--- config.mk ---
export PLATFORM = asap7
export DESIGN_NAME = imem_loader
export DESIGN_NICKNAME = d
export VERILOG_FILES = /design/src/rtl/imem_loader.sv
export SDC_FILE = /design/constraint.sdc
export NUM_CORES = 1
export LEC_CHECK = 0
export ABC_AREA = 1
export BUFFER_PORTS_ARGS = -buffer_cell BUFx4_ASAP7_75t_R
export CAP_MARGIN = 20
export CORE_ASPECT_RATIO = 0.75
export CORE_MARGIN = 3
export CORE_UTILIZATION = 43
export CORNER = TC
export CTS_CLUSTER_DIAMETER = 10
export DETAILED_ROUTE_END_ITERATION = 16
export GPL_TIMING_DRIVEN = 0
export PLACE_DENSITY = 0.68
export SETUP_SLACK_MARGIN = 40.0
export SYNTH_ARGS = -nofsm -noshare
export SYNTH_HDL_FRONTEND = slang
export SYNTH_SLANG_ARGS = --single-unit
export TNS_END_PERCENT = 100
--- constraint.sdc ---
# times in ps, capacitances in fF
create_clock -name clk -period 312 [get_ports clk]
set_input_delay 62.4 -clock clk [delete_from_list [all_inputs] [get_ports clk]]
set_output_delay 62.4 -clock clk [all_outputs]
set_load 2 [all_outputs]
--- src/rtl/imem_loader.sv ---
// Instruction-memory loader: streams host bytes into the instruction memory
// big-endian per word, holding the CPU while the image is loaded.
module imem_loader #(
    parameter int          MEM_BYTES = 1024,
    parameter logic [31:0] BASE_ADDR = 32'h0
) (
    input  logic        clk,
    input  logic        rst,
    input  logic        start,
    input  logic [8:0]  len_words,
    input  logic        byte_valid,
    input  logic [7:0]  byte_data,
    output logic        byte_ready,
    output logic        wr_en,
    output logic [31:0] wr_addr,
    output logic [7:0]  wr_data,
    output logic        cpu_hold,
    output logic        busy,
    output logic        done,
    output logic        err,
    output logic [7:0]  checksum
);

    localparam int CW = $clog2(MEM_BYTES);

    localparam logic [1:0] S_IDLE = 2'd0;
    localparam logic [1:0] S_LOAD = 2'd1;
    localparam logic [1:0] S_DONE = 2'd2;
    localparam logic [1:0] S_ERR  = 2'd3;

    logic [1:0]    r_state;
    logic [CW-1:0] r_cnt;
    logic [CW-1:0] r_last;
    logic [7:0]    r_sum;
    logic          r_err;

    logic w_in_load;
    logic w_len_ok;
    logic w_accept;
    logic w_final;

    // Handshake: a byte transfers in exactly the cycles where byte_valid and
    // byte_ready are both high; byte_ready depends only on state, never on valid.
    assign w_in_load = !rst && (r_state == S_LOAD);
    assign w_len_ok  = (len_words != 9'd0) && ({23'd0, len_words} <= 32'(MEM_BYTES / 4));
    assign w_accept  = w_in_load && byte_valid;
    assign w_final   = w_accept && (r_cnt == r_last);

    always_ff @(posedge clk) begin
        if (rst) begin
            r_state <= S_IDLE;
            r_cnt   <= '0;
            r_last  <= '0;
            r_sum   <= 8'd0;
            r_err   <= 1'b0;
        end else begin
            case (r_state)
                S_IDLE: begin
                    if (start) begin
                        if (w_len_ok) begin
                            r_state <= S_LOAD;
                            r_last  <= CW'({len_words, 2'b00} - 11'd1);
                            r_cnt   <= '0;
                            r_sum   <= 8'd0;
                            r_err   <= 1'b0;
                        end else begin
                            r_state <= S_ERR;
                            r_err   <= 1'b1;
                        end
                    end
                end
                S_LOAD: begin
                    if (w_accept) begin
                        r_sum <= r_sum + byte_data;
                        // Counter wraps to 0 on the last byte so wr_addr stays in range.
                        if (w_final) begin
                            r_cnt   <= '0;
                            r_state <= S_DONE;
                        end else begin
                            r_cnt <= r_cnt + 1'b1;
                        end
                    end
                end
                S_DONE:  r_state <= S_IDLE;
                S_ERR:   r_state <= S_IDLE;
                default: r_state <= S_IDLE;
            endcase
        end
    end

    assign byte_ready = w_in_load;
    assign cpu_hold   = w_in_load;
    assign busy       = w_in_load;
    assign wr_en      = w_accept;
    assign wr_data    = w_accept ? byte_data : 8'd0;
    assign wr_addr    = rst ? BASE_ADDR : (BASE_ADDR + 32'(r_cnt));
    assign done       = !rst && (r_state == S_DONE);
    assign err        = r_err;
    assign checksum   = r_sum;

endmodule

==> flow_summary.yaml, run 1 <==
route:
  drc_errors: 0
  antenna_left: 0
  dr_total_vias: 2844
  drt-vias-per-instance: 5.84
  wl_per_cell_um: 1.88
  firstDrtPassIters: 4
  routed_wl_um: 917
  drt-initial-drc-count: 40
floorplan:
  start_util_pct: 45.0
  io_pins: 75
  fp.dieH_um: 14.2
  die_w_um: 16.9
  die_area_sq_um: 239
  core_sq_um: 84.6
  num_rows: 29
placement:
  hpwl_um: 751
  place_congestion: 0.540
  io_buffer_count: 51
synthesis:
  yosys_warnings: 1
  synth_cell_types: 31
  syn_inst: 335
  avgSynthCellArea_sq_um: 0.114
  synth-seq-cells: 30
  synth_area_sq_um: 38.1
  ys_seq_area_share_pct: 23.0
timing:
  fmax_mhz: 3430
  fin_tns_setup_ps: 0
  slew_headroom_pct: 76.7
  period_needed_ps: 292
  worst_pin_slew_ps: 74.5
  drv_slew: 0
  finClkSkew_ps: 3.44
  setup_viol_count_final: 0
  finalHoldViolCount: 0
  rsz0062_at_grt: "yes"
  min_period_over_period_pct: 93.6
global_routing:
  grt_pass1_vias: 2736
  overflow: 0
  grt_pass1_wl_um: 1380
  grt_max_degree: 11
  grt_usage_pct: 4.63
cts:
  hold_buffers: 0
  cts_tree: "done"
  ctsLongestPathBuffers: 2
  root_buffer: "BUFx4"
  worstSkewPairLatency_ps: 54
  cts_buffers: 5
  path_clk_slew_ps: 21
  h-tree-depth: 2
  clock_sinks: 30
finish:
  final_util_pct: 58.1
  drive_above_1_share_pct: 38.9
  area_growth_pct: 29.1
  n_antenna_cell: 0
  regArea_sq_um: 8.75
  multi_input_area_sq_um: 24.9
  nets: 450
  nFillCells: 506
worst_setup_path:
  worstSetupPathType: "reg -> reg"
  r2r_start: "r_state[0]$_SDFFE_PP0P_"
  end_kind: "flop"
  crit_fanout: 10
  start_kind: "flop"
  critPathLaunch: "r_state[0]$_SDFFE_PP0P_"
  critPathArrivalTime_ps: 333
  critPathRequiredTime_ps: 353
job:
  maxCapViolCount: 0
power:
  pwr_density_cell_nw_per_um2: 8520
  cellLeakagePower_nw: 47.7
  worst_ir_drop_vdd_v: 0.00451
outcome:
  status: "complete, no violations"
min_path:
  hold_class: "in -> reg"
  hold_start: "rst"
## Yosys cell counts
master | instances | share of area, %
AND2x2 | 7 | 1.6
AND2x4 | 1 | 0.38
AND3x1 | 14 | 3.2
AND4x2 | 4 | 1.2
AO21x1 | 10 | 2.3
AOI211x1 | 2 | 0.92
AOI21x1 | 25 | 7.7
AOI22x1 | 1 | 0.38
BUFx12f | 1 | 0.69
BUFx2 | 28 | 5.4
BUFx4f | 2 | 0.61
BUFx6f | 2 | 0.77
DFFHQNx1 | 30 | 23
FAx1 | 1 | 0.54
INVx1 | 41 | 4.7
INVx2 | 4 | 0.61
NAND2x1 | 40 | 9.2
NAND2x2 | 5 | 1.9
NAND3x1 | 2 | 0.84
NOR2x1 | 52 | 12
NOR2x2 | 3 | 1.1
NOR3x1 | 3 | 1.3
OA21x2 | 4 | 1.1
OAI21x1 | 23 | 7.0
OAI22x1 | 1 | 0.38
OR3x1 | 2 | 0.46
OR4x1 | 1 | 0.27
OR4x2 | 1 | 0.31
TIELOx1 | 1 | 0.11
XNOR2x2 | 11 | 4.6
XOR2x2 | 13 | 5.5
## routing by layer
metal / GRT usage (%) / up-vias / wire length (um)
M4: 2.52 / 70 / 81
M1: - / 1191 / -
M2: 9.50 / 1443 / 345
M7: 0 / - / 0
M3: 8.22 / 136 / 394
M6: 0 / 0 / 0
M5: 2.54 / 4 / 95
## cell type report
cell class / count / area share (%)
inverter: 45 / 4.24
tap: 58 / 3.44
sequential: 30 / 17.8
multi-input combinational: 227 / 50.7
timing repair buffer: 64 / 13.9
tie: 22 / 1.96
clock buffer: 8 / 1.84
buffer: 33 / 6.11
## stage by stage
step	hold WS (ps)	std cells	power, mW	instance area (sq um)	setup WS, ps
after floorplan	53.4	356	0.280	39.3	27.1
after global placement	55.9	465	0.314	46.2	-6.22
after detailed placement	55.8	465	0.315	46.2	-7.45
after CTS	51.5	485	0.418	48.8	23.1
after global routing	50.6	487	0.434	49.1	12.7
final	51.9	487	0.419	49.1	20.1
## power breakdown
part           total [mW]  switching, mW  leakage [nW]  internal (mW)
logic               0.187          0.102          39.9         0.0846
registers           0.140         0.0105          6.68          0.129
clock network      0.0921         0.0409          1.11         0.0512
## state kept, by name, summed over array words and instances (netlist names)
signal    cells
r_cnt        10
r_last        9
checksum      8
r_state       2
err           1
## worst max-delay path, stage by stage, from the launching register on
cell,delay (ps)
DFFHQNx1,60
INVx2,17
NAND2x2,18
BUFx3,28
AO21x1,26
NAND2x1,22
NOR2x1,21
OAI21x1,12
BUFx6f,22
BUFx12f,22
NAND2x1,12
AOI21x1,12
## worst paths after layout
check | endpoint | slack [ps] | cells past startpoint
max | r_cnt[6]$_SDFFE_PP0P_ | 20 | 11
min | r_cnt[2]$_SDFFE_PP0P_ | 52 | 4
max reg2reg | r_cnt[6]$_SDFFE_PP0P_ | 20 | 11
min reg2reg | r_last[3]$_SDFFE_PP0P_ | 55 | 1
## cells in the final DEF (no fill, tap or decap), drive strengths merged
| cell | n |
|---|---|
| BUF | 105 |
| NOR2 | 56 |
| INV | 45 |
| NAND2 | 45 |
| DFFHQN | 30 |
| AOI21 | 25 |
| OAI21 | 23 |
| TIELO | 22 |
| AND3 | 14 |
| XOR2 | 13 |
| XNOR2 | 11 |
| AO21 | 10 |
| AND2 | 8 |
| OA21 | 4 |
| AND4 | 4 |
| NOR3 | 3 |
| OR3 | 2 |
| NAND3 | 2 |
| AOI211 | 2 |
| OR4 | 2 |
| OAI22 | 1 |
| AOI22 | 1 |
| FA | 1 |
## timing repair
action                     CTS  global route
hold endpoints to repair     0             0
setup endpoints to repair   41            41
setup buffers               10             2
gates resized for setup     28             6
pin swaps                   12             1
cloned                       2             0
## kinds of logic after synthesis
group	count (synthesis)	share of synthesized area, %
AO/OA/AOI/OAI	66	19.8
XOR/XNOR	24	10.1
adder cells (fa/ha/maj)	1	0.536
buffers and inverters	78	12.7
flip-flops	30	23.0
other	1	0.115
AND/OR/NAND/NOR	135	33.8
(Power assumes the default switching activity.)
==> inputs of run 2 (changes only) <==
- CORE_MARGIN: 3 -> 1
==> flow_summary.yaml, run 2 (synthesis results as in run 1) <==
cts:
  worstSkewPairLatency_ps: 55
  root_buffer: "BUFx4"
  h-tree-depth: 2
  ctsLongestPathBuffers: 2
  hold_buffers: 0
  cts_tree: "done"
  path_clk_slew_ps: 21
  clock_sinks: 30
  cts_buffers: 5
route:
  drt-m2-wl_um: 335
  wl_m3_um: 348
  wl_per_cell_um: 1.60
  drt-initial-drc-count: 60
  routed_wl_um: 795
  dr_total_vias: 2911
  drt-vias-per-instance: 5.86
  drc_errors: 0
  antenna_left: 0
  firstDrtPassIters: 4
  routed.top_layer: "M5"
  m4_length_um: 70
job:
  maxCapViolCount: 0
timing:
  drv_slew: 0
  rsz0062_at_grt: "yes"
  finClkSkew_ps: 3.21
  finalHoldViolCount: 0
  slew_headroom_pct: 76.2
  setup_viol_count_final: 0
  worst_pin_slew_ps: 76.2
  period_needed_ps: 287
  holdWs_ps: 49.8
  fmax_mhz: 3490
  min_period_over_period_pct: 92.0
floorplan:
  die_area_sq_um: 131
  start_util_pct: 45.0
  fp.dieH_um: 10.2
  core_sq_um: 84.6
  die_w_um: 12.9
  num_rows: 29
  io_pins: 75
worst_setup_path:
  worstSetupPathType: "reg -> out"
  critPathMaxStageDelay_ps: 61
  end_kind: "output pin"
  critPathRequiredTime_ps: 250
  critPathLaunch: "r_state[0]$_SDFFE_PP0P_"
  slowest_stage: "DFFHQNx1"
  crit_fanout: 6
  r2r.worst_path.cells: 11
  r2r_start: "r_state[0]$_SDFFE_PP0P_"
  start_kind: "flop"
  critPathArrivalTime_ps: 225
  crit_chain: "INVx2 -> NAND2x2 -> NOR2x2 -> AND2x4 -> BUFx6f"
finish:
  n_antenna_cell: 0
  regMostFlops: "r_cnt"
  nets: 460
  regArea_sq_um: 8.75
  drive_above_1_share_pct: 43.7
  final_cell_mix: "NOR2x1 (43), BUFx4 (43), INVx1 (38), DFFHQNx1 (30), NAND2x1 (29)"
  largest_reg_flops: 10
  fin_cells: 497
  multi_input_area_sq_um: 25.8
  nFillCells: 457
  area_growth_pct: 34.6
power:
  total_power_uw: 432
  worst_ir_drop_vdd_v: 0.00310
  cellLeakagePower_nw: 50.8
  pwr_density_cell_nw_per_um2: 8440
min_path:
  min_path_cells: 4
  hold_class: "in -> reg"
  hold_start: "rst"
placement:
  place_congestion: 0.552
  io_buffer_count: 51
  hpwl_um: 605
  dp.cells: 465
outcome:
  status: "complete, no violations"
global_routing:
  grt_pass1_vias: 2792
  overflow: 0
  grt_max_degree: 11
  grt_usage_pct: 7.68
  grt_pass1_wl_um: 1260
-- run 2: cell types whose count changed in the layout (fill, tap and decap cells not counted), moves of 2 or more --
cell / delta
BUFx3: +7
BUFx12f: +2
NOR2x1: -5
NAND2x2: +9
BUFx4f: +3
NOR2x2: +5
NAND2x1: -9
-- run 2: power breakdown --
part           internal (mW)  total [mW]  switching, mW
logic                 0.0955       0.204          0.109
clock network         0.0464      0.0883         0.0419
registers              0.129       0.140         0.0106
total                  0.271       0.432          0.161
-- run 2: worst paths after layout --
check                           endpoint  slack, ps
hold reg to reg   r_last[3]$_SDFFE_PP0P_         55
setup reg to reg   r_cnt[9]$_SDFFE_PP0P_         31
hold / removal     r_cnt[2]$_SDFFE_PP0P_         50
setup / recovery                   wr_en         25
-- run 2: stage by stage --
step	setup TNS, ps	utilization, %	area (sq um)	worst slack (ps)
CTS	0	59.0	49.9	23.9
floorplan	0	-	39.3	27.1
global placement	-34.5	54.7	46.2	-5.50
global route	0	60.6	51.2	16.9
finish	0	60.6	51.2	25.1
detailed placement	-56.4	54.7	46.2	-8.60
-- run 2: layout make-up --
class | instances | area share, %
Multi-Input combinational cell | 227 | 50.4
Sequential cell | 30 | 17.1
Timing Repair Buffer | 74 | 15.8
Buffer | 33 | 5.86
Inverter | 45 | 4.10
Tap cell | 58 | 3.30
Tie cell | 22 | 1.88
Clock buffer | 8 | 1.68
-- run 2: timing repair --
item	in CTS	in global routing
pin swaps	24	13
endpoints found under the setup margin	41	33
setup buffers	12	9
endpoints found under the hold margin	0	0
cloned	3	0
gates resized for setup	44	13
-- run 2: layer usage --
metal / vias up / global-route usage, %
M1: 1211 / -
M5: 0 / 2.69
M4: 53 / 2.77
M3: 147 / 14.0
M2: 1500 / 18.0
M7: - / 0
M6: 0 / 0
-- run 2: worst max-delay path: cells and delay by family (launching register included) --
kind / cells / cell delay (ps)
AND/OR/NAND/NOR: 3 / 75
flip-flops: 1 / 61
buffers and inverters: 2 / 32
==> inputs of run 3 (changes only) <==
- CORE_MARGIN: 1 -> 1.5
==> flow_summary.yaml, run 3 (synthesis results as in run 1) <==
outcome:
  status: "complete, no violations"
power:
  p_comb_share_pct: 46.7
  worst_ir_drop_vdd_v: 0.00397
  total_power_uw: 429
  sw_frac_of_total_pct: 37.3
  clkPwrFrac_pct: 20.6
  switching_power_uw: 160
  pwr_density_cell_nw_per_um2: 8490
  cellLeakagePower_nw: 49.5
  seq_power_share_pct: 32.7
  p_int_uw: 269
route:
  antenna_left: 0
  routed_wl_um: 836
  firstDrtPassIters: 2
  drt-initial-drc-count: 31
  drc_errors: 0
  dr_total_vias: 2914
  drt-vias-per-instance: 5.91
  wl_per_cell_um: 1.70
timing:
  finalHoldViolCount: 0
  setup_ws_ps: 22.1
  slew_headroom_pct: 76.3
  fmax_mhz: 3450
  period_needed_ps: 290
  setup_viol_count_final: 0
  drv_slew: 0
  holdWs_ps: 49.8
  finClkSkew_ps: 3.19
  rsz0062_at_grt: "yes"
  worst_pin_slew_ps: 75.8
  min_period_over_period_pct: 92.9
finish:
  largest_reg_flops: 10
  fin_cells: 493
  nets: 456
  n_antenna_cell: 0
  final_cell_mix: "NOR2x1 (43), BUFx4 (43), INVx1 (37), NAND2x1 (33), DFFHQNx1 (30)"
  drive_above_1_share_pct: 42.5
  area_growth_pct: 32.7
  regMostFlops: "r_cnt"
  final_area_sq_um: 50.5
placement:
  hpwl_um: 644
  dp_slack_ps: -9.34
  dp.cells: 465
  io_buffer_count: 51
  place_congestion: 0.535
  dpl_cell_area_sq_um: 46.2
cts:
  path_clk_slew_ps: 21
  ctsLongestPathBuffers: 2
  root_buffer: "BUFx4"
  worstSkewPairLatency_ps: 55
  cts_tree: "done"
  clock_sinks: 30
  cts_buffers: 5
  h-tree-depth: 2
min_path:
  holdPathEnd: "r_cnt[2]$_SDFFE_PP0P_"
  min_path_cells: 4
  hold_start: "rst"
  hold_class: "in -> reg"
worst_setup_path:
  crit_fanout: 6
  rrSetupSlack_ps: 27
  worstSetupPathType: "reg -> out"
  r2r.worst_path.cells: 11
  end_kind: "output pin"
  critPathLaunch: "r_state[0]$_SDFFE_PP0P_"
  critPathArrivalTime_ps: 228
  r2r_start: "r_state[0]$_SDFFE_PP0P_"
  critPathRequiredTime_ps: 250
  reg2reg_to: "r_cnt[9]$_SDFFE_PP0P_"
  start_kind: "flop"
floorplan:
  core_sq_um: 85.0
  num_rows: 29
  die_area_sq_um: 155
  start_util_pct: 44.8
  die_w_um: 13.9
  fp.dieH_um: 11.2
  io_pins: 75
global_routing:
  grt_pass1_vias: 2736
  grt_usage_pct: 6.68
  grt_max_degree: 11
  overflow: 0
  grt_pass1_wl_um: 1330
job:
  maxCapViolCount: 0
-- run 3: worst max-delay path by stage --
stage                     slack, ps                        to
after floorplan                  27     r_cnt[0]$_SDFFE_PP0P_
after global placement           -7  checksum[2]$_SDFFE_PP0P_
after detailed placement         -9     r_cnt[7]$_SDFFE_PP0P_
after CTS                        23                wr_data[5]
after global routing             16                     wr_en
final                            22                     wr_en
-- run 3: worst max-delay path, stage by stage, from the launching register on --
cell	delay [ps]
DFFHQNx1	61
INVx2	15
NAND2x2	23
NOR2x2	26
AND2x4	28
BUFx6f	17
-- run 3: power by group through the flow --
stage / combinational, mW / sequential [mW] / clock, mW
6_report: 0.200 / 0.140 / 0.0884
4_1_cts: 0.192 / 0.140 / 0.0887
3_3_place_gp: 0.168 / 0.145 / 0
3_5_place_dp: 0.170 / 0.145 / 0
5_1_grt: 0.209 / 0.141 / 0.0928
2_1_floorplan: 0.136 / 0.144 / 0
-- run 3: cell type report --
cell class	instances	area, sq um
Sequential cell	30	8.75
Tap cell	58	1.69
Clock buffer	8	0.860
Timing Repair Buffer	70	7.67
Tie cell	22	0.962
Fill cell	476	34.5
Multi-Input combinational cell	227	25.5
Inverter	45	2.10
Buffer	33	2.97
-- run 3: timing repair --
action	CTS	global route
pin swaps	22	10
gates resized for setup	37	11
setup buffers	14	3
cloned	3	0
hold buffers	0	0
setup endpoints to repair	41	32
-- run 3: per-layer routing --
layer / routed length, um / global-route usage (%) / part of all wire [%] / vias up
M3: 370 / 12.2 / 44 / 148
M5: 48 / 2.40 / 5.7 / 0
M7: 0 / 0 / 0 / -
M4: 66 / 2.10 / 7.9 / 59
M6: 0 / 0 / 0 / 0
M2: 351 / 15.8 / 42 / 1504
M1: - / - / - / 1203
-- run 3: metrics by stage --
stage               setup TNS, ps  utilization, %
finish                          0            59.4
global placement            -45.7            54.4
CTS                             0            58.5
global route                    0            59.4
detailed placement          -63.9            54.4
floorplan                       0               -
